`src/rtl/load_store_unit_pkg.sv`:
```
// rtl/load_store_unit_pkg.sv - shared funct3 codes, FSM state encoding and request decode helpers
package load_store_unit_pkg;

    // RV32I load/store size codes (stores share the low three codes)
    localparam logic [2:0] LSU_LB  = 3'b000;
    localparam logic [2:0] LSU_LH  = 3'b001;
    localparam logic [2:0] LSU_LW  = 3'b010;
    localparam logic [2:0] LSU_LBU = 3'b100;
    localparam logic [2:0] LSU_LHU = 3'b101;
    localparam logic [2:0] LSU_SB  = 3'b000;
    localparam logic [2:0] LSU_SH  = 3'b001;
    localparam logic [2:0] LSU_SW  = 3'b010;

    // Byte offset inside a memory word
    localparam int LSU_LANE_SEL_W = 2;

    typedef enum logic [2:0] {
        S_IDLE  = 3'd0,
        S_RD    = 3'd1,
        S_MERGE = 3'd2,
        S_WR    = 3'd3,
        S_DONE  = 3'd4,
        S_ERR   = 3'd5
    } lsu_state_t;

    function automatic logic f3_legal(input logic we, input logic [2:0] f3);
        if (we)
            return (f3 == LSU_SB) || (f3 == LSU_SH) || (f3 == LSU_SW);
        return (f3 == LSU_LB) || (f3 == LSU_LH) || (f3 == LSU_LW) ||
               (f3 == LSU_LBU) || (f3 == LSU_LHU);
    endfunction

    // Halfword needs addr[0]=0, word needs addr[1:0]=0; bytes are never misaligned
    function automatic logic f3_misaligned(input logic [2:0] f3,
                                           input logic [LSU_LANE_SEL_W-1:0] lo);
        case (f3[1:0])
            2'b01:   return lo[0];
            2'b10:   return lo != 2'b00;
            default: return 1'b0;
        endcase
    endfunction

    // Offset with the low bits forced to the natural alignment of the access size
    function automatic logic [LSU_LANE_SEL_W-1:0] align_offset(input logic [2:0] f3,
                                                               input logic [LSU_LANE_SEL_W-1:0] lo);
        case (f3[1:0])
            2'b01:   return {lo[1], 1'b0};
            2'b10:   return 2'b00;
            default: return lo;
        endcase
    endfunction

endpackage

```
`src/rtl/load_store_unit_lane.sv`:
```
// rtl/load_store_unit_lane.sv - byte/halfword lane extract-extend for loads and merge for stores
//
// Ports:
//   word      old memory word (read data)
//   offset    byte offset of the access inside the word (already aligned)
//   funct3    access size / sign code
//   wdata     right-aligned store data
//   load_data selected lane, sign or zero extended to N bits
//   merged    word with the addressed lane replaced by wdata (whole word for SW)
module load_store_unit_lane
    import load_store_unit_pkg::*;
#(
    parameter int N = 32
) (
    input  logic [N-1:0]                word,
    input  logic [LSU_LANE_SEL_W-1:0]   offset,
    input  logic [2:0]                  funct3,
    input  logic [N-1:0]                wdata,
    output logic [N-1:0]                load_data,
    output logic [N-1:0]                merged
);

    logic [LSU_LANE_SEL_W+2:0] shamt;
    logic [7:0]                lane_byte;
    logic [15:0]               lane_half;
    logic [N-1:0]              lane_mask;

    assign shamt     = {offset, 3'b000};
    assign lane_byte = 8'(word >> shamt);
    assign lane_half = 16'(word >> shamt);

    always_comb begin
        load_data = '0;
        case (funct3)
            LSU_LB:  load_data = {{(N-8){lane_byte[7]}}, lane_byte};
            LSU_LH:  load_data = {{(N-16){lane_half[15]}}, lane_half};
            LSU_LW:  load_data = word;
            LSU_LBU: load_data = {{(N-8){1'b0}}, lane_byte};
            LSU_LHU: load_data = {{(N-16){1'b0}}, lane_half};
            default: load_data = '0;
        endcase
    end

    always_comb begin
        lane_mask = '1;
        case (funct3)
            LSU_SB:  lane_mask = {{(N-8){1'b0}}, 8'hFF} << shamt;
            LSU_SH:  lane_mask = {{(N-16){1'b0}}, 16'hFFFF} << shamt;
            default: lane_mask = '1;
        endcase
    end

    assign merged = (word & ~lane_mask) | ((wdata << shamt) & lane_mask);

endmodule

```
`src/rtl/load_store_unit.sv`:
```
// rtl/load_store_unit.sv - byte/half/word load-store unit with read-modify-write for sub-word stores
//
// Ports:
//   clk, rstb                       clock and asynchronous active-high reset
//   req_valid/req_ready             request handshake; req_ready only in IDLE
//   req_we, req_funct3, req_addr,   request fields, captured on accept
//   req_wdata
//   resp_valid, resp_rdata,         one-cycle response pulse per accepted request
//   resp_err
//   mem_wrEna, mem_addr, mem_din,   single-port word memory, 1-cycle registered read
//   mem_dout
//
// Configuration: LSU_MISALIGN_TRAP_EN defined -> misaligned requests respond with
// resp_err; undefined -> misaligned requests are force-aligned and proceed.
module load_store_unit
    import load_store_unit_pkg::*;
#(
    parameter int N           = 32,
    parameter int MEM_LATENCY = 1
) (
    input  logic         clk,
    input  logic         rstb,
    input  logic         req_valid,
    output logic         req_ready,
    input  logic         req_we,
    input  logic [2:0]   req_funct3,
    input  logic [N-1:0] req_addr,
    input  logic [N-1:0] req_wdata,
    output logic         resp_valid,
    output logic [N-1:0] resp_rdata,
    output logic         resp_err,
    output logic         mem_wrEna,
    output logic [N-1:0] mem_addr,
    output logic [N-1:0] mem_din,
    input  logic [N-1:0] mem_dout
);

    generate
        if (MEM_LATENCY != 1) begin : g_latency_check
            $error("load_store_unit: only MEM_LATENCY = 1 is supported");
        end
    endgenerate

    lsu_state_t                 state_q;
    logic                       we_q;
    logic [2:0]                 funct3_q;
    logic [LSU_LANE_SEL_W-1:0]  offset_q;
    logic [N-1:0]               wdata_q;
    logic [N-1:0]               mem_addr_q;

    logic                       req_bad;
    logic [LSU_LANE_SEL_W-1:0]  req_offset;
    logic [N-1:0]               lane_load;
    logic [N-1:0]               lane_merged;

    always_comb begin
        req_bad = !f3_legal(req_we, req_funct3);
`ifdef LSU_MISALIGN_TRAP_EN
        req_bad = req_bad || f3_misaligned(req_funct3, req_addr[LSU_LANE_SEL_W-1:0]);
`endif
    end

    assign req_offset = align_offset(req_funct3, req_addr[LSU_LANE_SEL_W-1:0]);

    always_ff @(posedge clk or posedge rstb) begin
        if (rstb) begin
            state_q    <= S_IDLE;
            we_q       <= 1'b0;
            funct3_q   <= 3'b000;
            offset_q   <= '0;
            wdata_q    <= '0;
            mem_addr_q <= '0;
        end else begin
            case (state_q)
                S_IDLE: begin
                    if (req_valid) begin
                        we_q     <= req_we;
                        funct3_q <= req_funct3;
                        offset_q <= req_offset;
                        wdata_q  <= req_wdata;
                        if (req_bad) begin
                            // mem_addr_q is left alone so the memory bus stays quiet
                            state_q <= S_ERR;
                        end else begin
                            mem_addr_q <= {req_addr[N-1:2], 2'b00};
                            state_q    <= (req_we && req_funct3 == LSU_SW) ? S_WR : S_RD;
                        end
                    end
                end
                S_RD:    state_q <= we_q ? S_MERGE : S_DONE;
                S_MERGE: state_q <= S_DONE;
                S_WR:    state_q <= S_DONE;
                S_DONE:  state_q <= S_IDLE;
                S_ERR:   state_q <= S_IDLE;
                default: state_q <= S_IDLE;
            endcase
        end
    end

    load_store_unit_lane #(
        .N (N)
    ) u_lane (
        .word      (mem_dout),
        .offset    (offset_q),
        .funct3    (funct3_q),
        .wdata     (wdata_q),
        .load_data (lane_load),
        .merged    (lane_merged)
    );

    // Write enable is a pure state decode, so an asynchronous reset drops it at once
    assign req_ready  = (state_q == S_IDLE);
    assign mem_addr   = mem_addr_q;
    assign mem_wrEna  = (state_q == S_MERGE) || (state_q == S_WR);
    assign resp_valid = (state_q == S_DONE) || (state_q == S_ERR);
    assign resp_err   = (state_q == S_ERR);
    assign resp_rdata = (state_q == S_DONE && !we_q) ? lane_load : '0;

    always_comb begin
        mem_din = '0;
        case (state_q)
            S_WR:    mem_din = wdata_q;
            S_MERGE: mem_din = lane_merged;
            default: mem_din = '0;
        endcase
    end

endmodule

```
`config.mk`:
```
export PLATFORM = ihp-sg13g2
export DESIGN_NAME = load_store_unit
export DESIGN_NICKNAME = d
export VERILOG_FILES = /design/src/rtl/load_store_unit_pkg.sv /design/src/rtl/load_store_unit_lane.sv /design/src/rtl/load_store_unit.sv
export SDC_FILE = /design/constraint.sdc
export NUM_CORES = 1
export LEC_CHECK = 0
export BUFFER_PORTS_ARGS = -buffer_cell sg13g2_buf_2
export CAP_MARGIN = 30
export CELL_PAD_IN_SITES_DETAIL_PLACEMENT = 1
export CELL_PAD_IN_SITES_GLOBAL_PLACEMENT = 1
export CORE_ASPECT_RATIO = 1.5
export CORE_MARGIN = 25
export CORE_UTILIZATION = 36
export DETAILED_ROUTE_END_ITERATION = 10
export PLACE_DENSITY_LB_ADDON = 0.1
export SLEW_MARGIN = 15
export SYNTH_ARGS = -nofsm -noshare
export SYNTH_HDL_FRONTEND = slang
export SYNTH_SLANG_ARGS = --single-unit
```
`constraint.sdc`:
```
create_clock -name clk -period 1.4 [get_ports clk]
set_input_delay 0.07 -clock clk [delete_from_list [all_inputs] [get_ports clk]]
set_output_delay 0.07 -clock clk [all_outputs]
set_load 0.05 [all_outputs]
```
==> results of run 1 <==
-- layout make-up --
class	count	area, um^2	area share, %
Clock buffer	17	749	5.27
Clock inverter	9	49.0	0.344
Tie cell	2	14.5	0.102
Timing Repair Buffer	381	5140	36.1
Sequential cell	71	3490	24.5
Multi-Input combinational cell	352	4670	32.8
Inverter	21	118	0.829
-- flip-flops by register name, indices dropped and copies added, names as in the netlist --
name and flops:
funct3_q 3, mem_addr 30, offset_q 2, state_q 3, wdata_q 32, we_q 1
-- placed cells by master, fill, tap and decap left out, types with 20 or more instances in the layout --
cell type / instances
a21oi_2: 25
buf_1: 54
buf_8: 62
a22oi_1: 31
mux2_1: 90
dfrbpq_1: 64
buf_16: 23
nand2b_1: 27
nor2_2: 20
dlygate4sd3_1: 68
buf_4: 27
o21ai_1: 28
buf_2: 164
inv_1: 28
-- worst max-delay path: cells and delay by family, from the launching register on --
kind,cells,cell delay (ns)
and+or+nand+nor,2,0.19
AOI/OAI and AO/OA,2,0.16
muxes,1,0.12
DFF,1,0.23
buffers and inverters,5,0.49
-- repair_timing --
item / CTS / global route
hold buffers: 68 / 0
endpoints found under the setup margin: 63 / 63
endpoints found under the hold margin: 69 / 0
pin swaps: 21 / 54
resized for setup: 163 / 86
setup buffers: 20 / 13
gates cloned: 0 / 0
-- per-layer routing --
| layer | up-vias | share of wire (%) | track usage, % |
|---|---|---|---|
| Metal2 | 2475 | 54 | 24.2 |
| Metal3 | 98 | 44 | 15.0 |
| Metal5 | - | 0 | 0 |
| Metal4 | 0 | 2.2 | 0 |
| Metal1 | 2550 | - | - |
-- report_power, final --
group	internal [mW]	total, mW	switching [mW]
sequential	4.14	4.83	0.688
clock	1.73	2.42	0.692
combinational	3.56	7.30	3.73
-- cells by family (layout without fill, tap and decap cells) --
kind of cell	Yosys count	count (layout)
DFF	71	71
muxes	100	100
buffers and inverters	70	428
and+or+nand+nor	124	124
other	1	2
AOI/OAI and AO/OA	128	128
-- metrics by stage --
step	area, um^2	worst slack, ns	std cells
6_report	14200	-0.140	853
3_5_place_dp	10600	-0.134	733
3_3_place_gp	10600	0.0594	732
5_1_grt	14200	-0.243	853
4_1_cts	13700	-0.138	844
2_1_floorplan	8470	0.0284	495
-- worst max-delay path by stage --
stage,slack (ns),end,depth (start not counted),from
after global routing,-0.24,resp_rdata[24],9,offset_q[0]
after global placement,0.06,resp_rdata[13],9,offset_q[0]
after detailed placement,-0.13,mem_din[21],9,offset_q[0]
final,-0.14,resp_rdata[24],10,offset_q[0]
after floorplan,0.03,mem_din[24],8,offset_q[1]
after CTS,-0.14,resp_rdata[16],9,offset_q[0]
==> results.sh, run 1 <==
export IMPL_status="finished, violations left"
export IMPL_violations="fanout limit, setup timing"
export IMPL_netlist_instances=494
export IMPL_min_period_over_period_pct=110
export IMPL_io_buffers=200
export IMPL_finalCriticalPeriod_ns=1.54
export IMPL_fp_dieH_um=238
export IMPL_required_ns=1.33
export IMPL_metal4_length_um=659
export IMPL_grt_pass1_wl_um=44000
export IMPL_hold_violations=0
export IMPL_core_area_um2=23000
export IMPL_cp_start_kind="register"
export IMPL_cp_end_kind="output pin"
export IMPL_fin_setup_tns_ns=-3.34
export IMPL_die_area_um2=41600
export IMPL_ios=203
export IMPL_fmax_ghz=0.649
export IMPL_rr_startpoint="state_q[0]"
export IMPL_layout_nets=949
export IMPL_drive_gt1_share_pct=41.5
export IMPL_route_metal3_wl_um=13300
export IMPL_routed_wl_um=30500
export IMPL_worstPathMaxFanout=8
export IMPL_die_w_um=175
export IMPL_ff2ff_path_depth=5
export IMPL_hold_path_class="in2async"
export IMPL_synth_seq_cells=71
export IMPL_fin_ws_ns=-0.140
export IMPL_clk_latency_ns=0.29
export IMPL_clock_path_buffers=2
export IMPL_track_usage_pct=9.57
export IMPL_cellPowerDensity_nw_per_um2=1020
export IMPL_synth_area_leaders="dfrbpq_1 (41%), mux2_1 (19%), a21oi_1 (4.5%)"
export IMPL_synth_most_common_cell="mux2_1"
export IMPL_grt_max_degree=17
export IMPL_path_cells="buf_2 > buf_1 > nor2b_1 > mux2_2 > a21oi_2 > nor4_2 > buf_8 > buf_1 > a21o_1 > buf_8"
export IMPL_arrival_ns=1.47
export IMPL_wirelength_metal2_um=16600
export IMPL_rsz0062_at_grt="true"
export IMPL_hold_slack_ns=0.0471
export IMPL_synth_area_per_cell_um2=17.1
export IMPL_ant_nets=0
export IMPL_cts_buffers=17
export IMPL_final_setup_skew_ns=0.00475
export IMPL_fanout_violations=1
export IMPL_relSlewSlack_pct=78.7
export IMPL_taps=0
export IMPL_ff2ff_setup_slack_ns=0.17
export IMPL_fill_cells=1416
export IMPL_muxShareOfSynthArea_pct=23.6
export IMPL_clock_sinks=71
export IMPL_vdd_drop_max_v=0.0244
export IMPL_drt_iter0_markers=257
export IMPL_rows=49
export IMPL_power_mw=14.5
export IMPL_place_hpwl_um=23100
export IMPL_cts_tree="built"
export IMPL_tightest_slew_ns=0.535
export IMPL_h_tree_depth=4
export IMPL_yosysSeqAreaShare_pct=41.1
export IMPL_synth_distinct_cells=32
export IMPL_grt_overflow_total=0
export IMPL_routedWlPerCell_um=35.8
export IMPL_fin_util_pct=61.8
export IMPL_path_clk_slew_ns=0.03
export IMPL_drcViolationCount=0
export IMPL_ctsRootBufferMaster="buf_8"
export IMPL_max_cap_violations=0
export IMPL_vias=5123
export IMPL_ys_dominant_reg_cell="dfrbpq_1"
export IMPL_slew_violations=0
export IMPL_critical_path_class="reg2out"
export IMPL_slowest_delay_ns=0.23
export IMPL_ys_warn_count=1
export IMPL_place_gp_congestion=0.599
export IMPL_cpMaxStageDelayCell="dfrbpq_2"
export IMPL_grt_pass1_vias=5445
export IMPL_setup_viol=51
export IMPL_power_leakage_nw=631
export IMPL_synth_comb_area_leader="multiplexers"
export IMPL_synth_xor_area_share_pct=0
export IMPL_synth_area_leader_cell="dfrbpq_1"
export IMPL_antenna_found_initial=0
export IMPL_synth_area_um2=8460
export IMPL_avgViaCountPerCell=6.01
export IMPL_start_util_pct=36.7
export IMPL_drt_first_pass_iters=4
export IMPL_n_antenna_cell=0
export IMPL_synth_common_cells="mux2_1 (90), dfrbpq_1 (71), a21oi_1 (42)"
export IMPL_synth_compound_gate_area_share_pct=15.7
export IMPL_r2r_end="mem_addr[21]"
export IMPL_synthSimpleGateAreaFrac_pct=12.8
export IMPL_yosys_area_top_type_share_pct=41.1
export IMPL_syn_to_final_growth_pct=68.2
Note: power is estimated with default switching activity, not from simulation.
==> inputs of run 2 (changes only) <==
Settings changed: SETUP_SLACK_MARGIN set to 0.2.
==> results.sh, run 2 (same netlist as run 1, synthesis figures left out) <==
export IMPL_internal_power_mw=9.45
export IMPL_fmax_ghz=0.662
export IMPL_fp_dieH_um=238
export IMPL_swShare_pct=35.1
export IMPL_rr_startpoint="state_q[0]"
export IMPL_fin_setup_tns_ns=-2.80
export IMPL_largest_reg_flops=32
export IMPL_worstPathMaxFanout=6
export IMPL_hold_slack_ns=0.0487
export IMPL_drt_first_pass_iters=4
export IMPL_final_area_um2=14300
export IMPL_drive_gt1_share_pct=43.7
export IMPL_whs_endpoint="state_q[1]"
export IMPL_n_antenna_cell=0
export IMPL_min_delay_start="req_valid"
export IMPL_p_sw_mw=5.12
export IMPL_cts_tree="built"
export IMPL_drt_iter0_markers=180
export IMPL_violations="fanout limit, setup timing"
export IMPL_grt_max_degree=17
export IMPL_clk_latency_ns=0.29
export IMPL_vdd_drop_max_v=0.0234
export IMPL_taps=0
export IMPL_ios=203
export IMPL_track_usage_pct=9.43
export IMPL_io_buffers=200
export IMPL_ctsRootBufferMaster="buf_8"
export IMPL_setup_viol=42
export IMPL_path_cells="mux4_1 > nor2b_2 > a21oi_2 > nor4_2 > buf_2 > buf_2 > a21o_2 > buf_8"
export IMPL_cellPowerDensity_nw_per_um2=1020
export IMPL_hold_violations=0
export IMPL_max_flop_register="wdata_q"
export IMPL_cpMostUsedCell="buf_2"
export IMPL_fin_ws_ns=-0.110
export IMPL_routedWlPerCell_um=34.8
export IMPL_die_w_um=175
export IMPL_avgViaCountPerCell=5.90
export IMPL_tightest_slew_ns=0.278
export IMPL_max_cap_violations=0
export IMPL_grt_overflow_total=0
export IMPL_critical_path_class="reg2out"
export IMPL_r2r_end="mem_addr[13]"
export IMPL_cp_end_kind="output pin"
export IMPL_slew_violations=0
export IMPL_status="finished, violations left"
export IMPL_ff2ff_setup_slack_ns=0.31
export IMPL_start_util_pct=36.7
export IMPL_path_clk_slew_ns=0.03
export IMPL_hold_depth=5
export IMPL_rsz0062_at_grt="true"
export IMPL_clock_path_buffers=2
export IMPL_die_area_um2=41600
export IMPL_min_period_over_period_pct=108
export IMPL_layout_common_cells="buf_2 (165), mux2_1 (90), dlygate4sd3_1 (69)"
export IMPL_place_hpwl_um=22800
export IMPL_syn_to_final_growth_pct=68.9
export IMPL_clock_power_share_pct=16.6
export IMPL_required_ns=1.33
export IMPL_placed_area_um2=10700
export IMPL_grt_pass1_vias=5516
export IMPL_pwr_share_comb_pct=50.3
export IMPL_pwr_share_seq_pct=33.1
export IMPL_clock_sinks=71
export IMPL_cpMaxStageDelayCell="mux4_1"
export IMPL_slowest_delay_ns=0.27
export IMPL_hold_path_class="in2reg"
export IMPL_fanout_violations=1
export IMPL_final_common_cell="buf_2"
export IMPL_grt_pass1_wl_um=43900
export IMPL_arrival_ns=1.44
export IMPL_place_gp_congestion=0.605
export IMPL_drcViolationCount=0
export IMPL_core_area_um2=23000
export IMPL_rows=49
export IMPL_power_leakage_nw=620
export IMPL_fin_util_pct=62.0
export IMPL_vias=5050
export IMPL_finalCriticalPeriod_ns=1.51
export IMPL_h_tree_depth=4
export IMPL_cts_buffers=17
export IMPL_relSlewSlack_pct=88.9
export IMPL_startpoint="offset_q[0]"
export IMPL_antenna_found_initial=0
export IMPL_ant_nets=0
export IMPL_routed_wl_um=29800
export IMPL_final_setup_skew_ns=0.00468
export IMPL_ff2ff_path_depth=6
export IMPL_layout_nets=952
export IMPL_cp_start_kind="register"
[run 2: worst max path at each step]
stage	end	cells past startpoint	slack (ns)
floorplan	mem_addr[10]	8	0.12
global placement	resp_rdata[4]	9	0.08
detailed placement	resp_rdata[5]	9	0.04
CTS	resp_rdata[22]	8	-0.11
global route	resp_rdata[16]	8	-0.20
finish	resp_rdata[25]	8	-0.11
[run 2: power groups by stage]
stage	clock network (mW)	registers, mW	logic (mW)
after floorplan	0	5.22	3.81
after global placement	0	4.77	5.83
after detailed placement	0	4.80	5.93
after CTS	2.44	4.80	6.97
after global routing	2.54	4.95	7.75
final	2.42	4.83	7.33
[run 2: metal layers]
| metal | global-route usage, % | up-vias | wire length [um] |
|---|---|---|---|
| Metal5 | 0 | - | 0 |
| Metal4 | 0.0842 | 0 | 458 |
| Metal3 | 14.8 | 66 | 13300 |
| Metal2 | 23.7 | 2434 | 16000 |
| Metal1 | - | 2550 | - |
[run 2: what timing repair did]
action,CTS,global route
setup buffers,14,8
gates cloned,0,0
endpoints found under the hold margin,70,0
pin swaps,30,39
endpoints found under the setup margin,111,87
gates resized for setup,198,42
hold buffers,69,0
[run 2: through the flow]
stage                     worst slack, ns  power [mW]  std cells
after floorplan                     0.125        9.03        495
after global placement             0.0800        10.6        739
after detailed placement           0.0408        10.7        739
after CTS                          -0.113        14.2        848
after global routing               -0.199        15.3        856
final                              -0.110        14.6        856
[run 2: final cells by class]
type / instances / area (um^2)
sequential: 71 / 3490
inverter: 21 / 131
clock buffer: 17 / 749
timing repair buffer: 384 / 5120
fill: 1444 / 8740
multi-input combinational: 352 / 4730
clock inverter: 9 / 49.0
tie: 2 / 14.5
[run 2: critical path, delay by kind of cell (launching register included)]
| kind | cells | cell delay (ns) |
|---|---|---|
| buffers and inverters | 3 | 0.30 |
| multiplexers | 1 | 0.27 |
| flip-flops | 1 | 0.23 |
| AO/OA/AOI/OAI | 2 | 0.20 |
| AND/OR/NAND/NOR | 2 | 0.14 |
==> inputs of run 3 (changes only) <==
--- a/config.mk
+++ b/config.mk
@@ -7,2 +7,3 @@
 export LEC_CHECK = 0
+export ABC_CLOCK_PERIOD_IN_PS = 1400
 export BUFFER_PORTS_ARGS = -buffer_cell sg13g2_buf_2
==> constraint.sdc (replaced) <==
create_clock -name clk -period 1.4 [get_ports clk]
set_input_delay 0.28 -clock clk [delete_from_list [all_inputs] [get_ports clk]]
set_output_delay 0.28 -clock clk [all_outputs]
set_load 0.05 [all_outputs]
==> results.sh, run 3 (same netlist as run 1, synthesis figures left out) <==
export IMPL_status="finished, violations left"
export IMPL_violations="fanout limit, setup timing"
export IMPL_grt_pass1_vias=5062
export IMPL_io_buffers=200
export IMPL_hold_slack_ns=0.154
export IMPL_die_area_um2=41600
export IMPL_setup_viol=64
export IMPL_hold_path_class="in2reg"
export IMPL_rsz0062_at_grt="true"
export IMPL_pwr_share_comb_pct=52.3
export IMPL_placed_area_um2=11200
export IMPL_grt_max_degree=17
export IMPL_hold_violations=0
export IMPL_final_common_cell="buf_2"
export IMPL_critPathBufInv=4
export IMPL_required_ns=1.12
export IMPL_swShare_pct=34.2
export IMPL_avgViaCountPerCell=5.80
export IMPL_clk_latency_ns=0.29
export IMPL_h_tree_depth=4
export IMPL_max_cap_violations=0
export IMPL_path_cells="buf_8 > mux2_1 > mux2_2 > a21oi_2 > nor4_2 > buf_8 > buf_16 > a21o_2 > buf_8"
export IMPL_place_gp_congestion=0.598
export IMPL_fanout_violations=1
export IMPL_grt_pass1_wl_um=40300
export IMPL_layout_common_cells="buf_2 (160), mux2_1 (90), buf_8 (89)"
export IMPL_grt_overflow_total=0
export IMPL_worstPathMaxFanout=8
export IMPL_drt_first_pass_iters=4
export IMPL_slew_violations=0
export IMPL_cpMostUsedCell="buf_8"
export IMPL_cp_start_kind="register"
export IMPL_min_period_over_period_pct=125
export IMPL_dp_slack_ns=-0.242
export IMPL_p_sw_mw=5.11
export IMPL_vias=4750
export IMPL_finalCriticalPeriod_ns=1.75
export IMPL_power_leakage_nw=649
export IMPL_tightest_slew_ns=0.285
export IMPL_layout_cells_non_filler=819
export IMPL_layout_nets=915
export IMPL_power_mw=15.0
export IMPL_vdd_drop_max_v=0.00970
export IMPL_place_hpwl_um=23100
export IMPL_rows=49
export IMPL_critical_path_class="reg2out"
export IMPL_fp_dieH_um=238
export IMPL_clock_path_buffers=2
export IMPL_cts_tree="built"
export IMPL_die_w_um=175
export IMPL_drt_iter0_markers=201
export IMPL_relSlewSlack_pct=88.6
export IMPL_drive_gt1_share_pct=48.7
export IMPL_internal_power_mw=9.84
export IMPL_arrival_ns=1.47
export IMPL_track_usage_pct=8.77
export IMPL_max_flop_register="wdata_q"
export IMPL_cpMaxStageDelayCell="dfrbpq_2"
export IMPL_drcViolationCount=0
export IMPL_syn_to_final_growth_pct=64.9
export IMPL_largest_reg_flops=32
export IMPL_placed_cells=760
export IMPL_final_area_um2=13900
export IMPL_fin_setup_tns_ns=-17.41
export IMPL_clock_power_share_pct=16.1
export IMPL_taps=0
export IMPL_cellPowerDensity_nw_per_um2=1070
export IMPL_cts_buffers=17
export IMPL_n_antenna_cell=0
export IMPL_routed_wl_um=28000
export IMPL_ios=203
export IMPL_fin_ws_ns=-0.353
export IMPL_start_util_pct=36.7
export IMPL_ant_nets=0
export IMPL_cp_end_kind="output pin"
export IMPL_routedWlPerCell_um=34.2
export IMPL_pwr_share_seq_pct=31.6
export IMPL_clock_sinks=71
export IMPL_fmax_ghz=0.570
export IMPL_core_area_um2=23000
export IMPL_slowest_delay_ns=0.22
export IMPL_antenna_found_initial=0
export IMPL_final_setup_skew_ns=0.00882
export IMPL_path_clk_slew_ns=0.03
export IMPL_fin_util_pct=60.6
export IMPL_cp_top_family="buffers and inverters"
export IMPL_ctsRootBufferMaster="buf_8"
-- run 3: changes by cell type in the layout (fill, tap and decap cells not counted), moves of 5 or more --
cell           previous run  this run
buf_8                    60        89
a21o_1                    6         0
buf_1                    55        65
buf_4                    30        25
dlygate4sd3_1            69         0
buf_2                   165       160
a21o_2                   12        18
-- run 3: cell type report --
class	count	area, um^2
timing repair buffer	347	4770
fill	1420	9080
multi-input combinational	352	4730
sequential	71	3490
clock inverter	9	49.0
clock buffer	17	749
inverter	21	142
tie	2	14.5
-- run 3: path summary, 6_finish.rpt --
kind	from	to	slack, ns	cells past startpoint
hold reg to reg	state_q[1]	state_q[1]	0.31	1
max in group asynchronous	rstb	mem_addr[21]	0.76	4
hold / removal	req_addr[1]	offset_q[1]	0.15	3
setup reg to reg	state_q[0]	mem_addr[6]	0.21	8
setup / recovery	offset_q[0]	resp_rdata[27]	-0.35	9
min in group asynchronous	rstb	wdata_q[19]	0.27	2
-- run 3: what timing repair did --
action                     CTS  global route
hold buffers                 0             0
gates resized for setup    158            79
pin swaps                   41            38
setup endpoints to repair   90           116
setup buffers               17            16
-- run 3: worst reg2reg max path: stages (launching register included) --
cell,delay [ns]
dfrbpq_2,0.19
buf_8,0.09
nor3_2,0.15
and2_1,0.15
o21ai_1,0.09
buf_8,0.11
buf_16,0.09
buf_16,0.08
mux2_1,0.13
-- run 3: layer usage --
metal / vias up / share of wire [%] / track usage [%] / wire length [um]
Metal4: 0 / 2.6 / 0 / 722
Metal3: 74 / 45 / 14.2 / 12700
Metal5: - / 0 / 0 / 0
Metal1: 2487 / - / - / -
Metal2: 2189 / 52 / 21.6 / 14600
-- run 3: power groups by stage --
stage	Clock, mW	Sequential [mW]	Combinational (mW)
floorplan	0	5.22	4.06
finish	2.41	4.73	7.82
CTS	2.45	4.75	7.20
global placement	0	4.74	6.26
detailed placement	0	4.77	6.36
global route	2.53	4.87	8.29
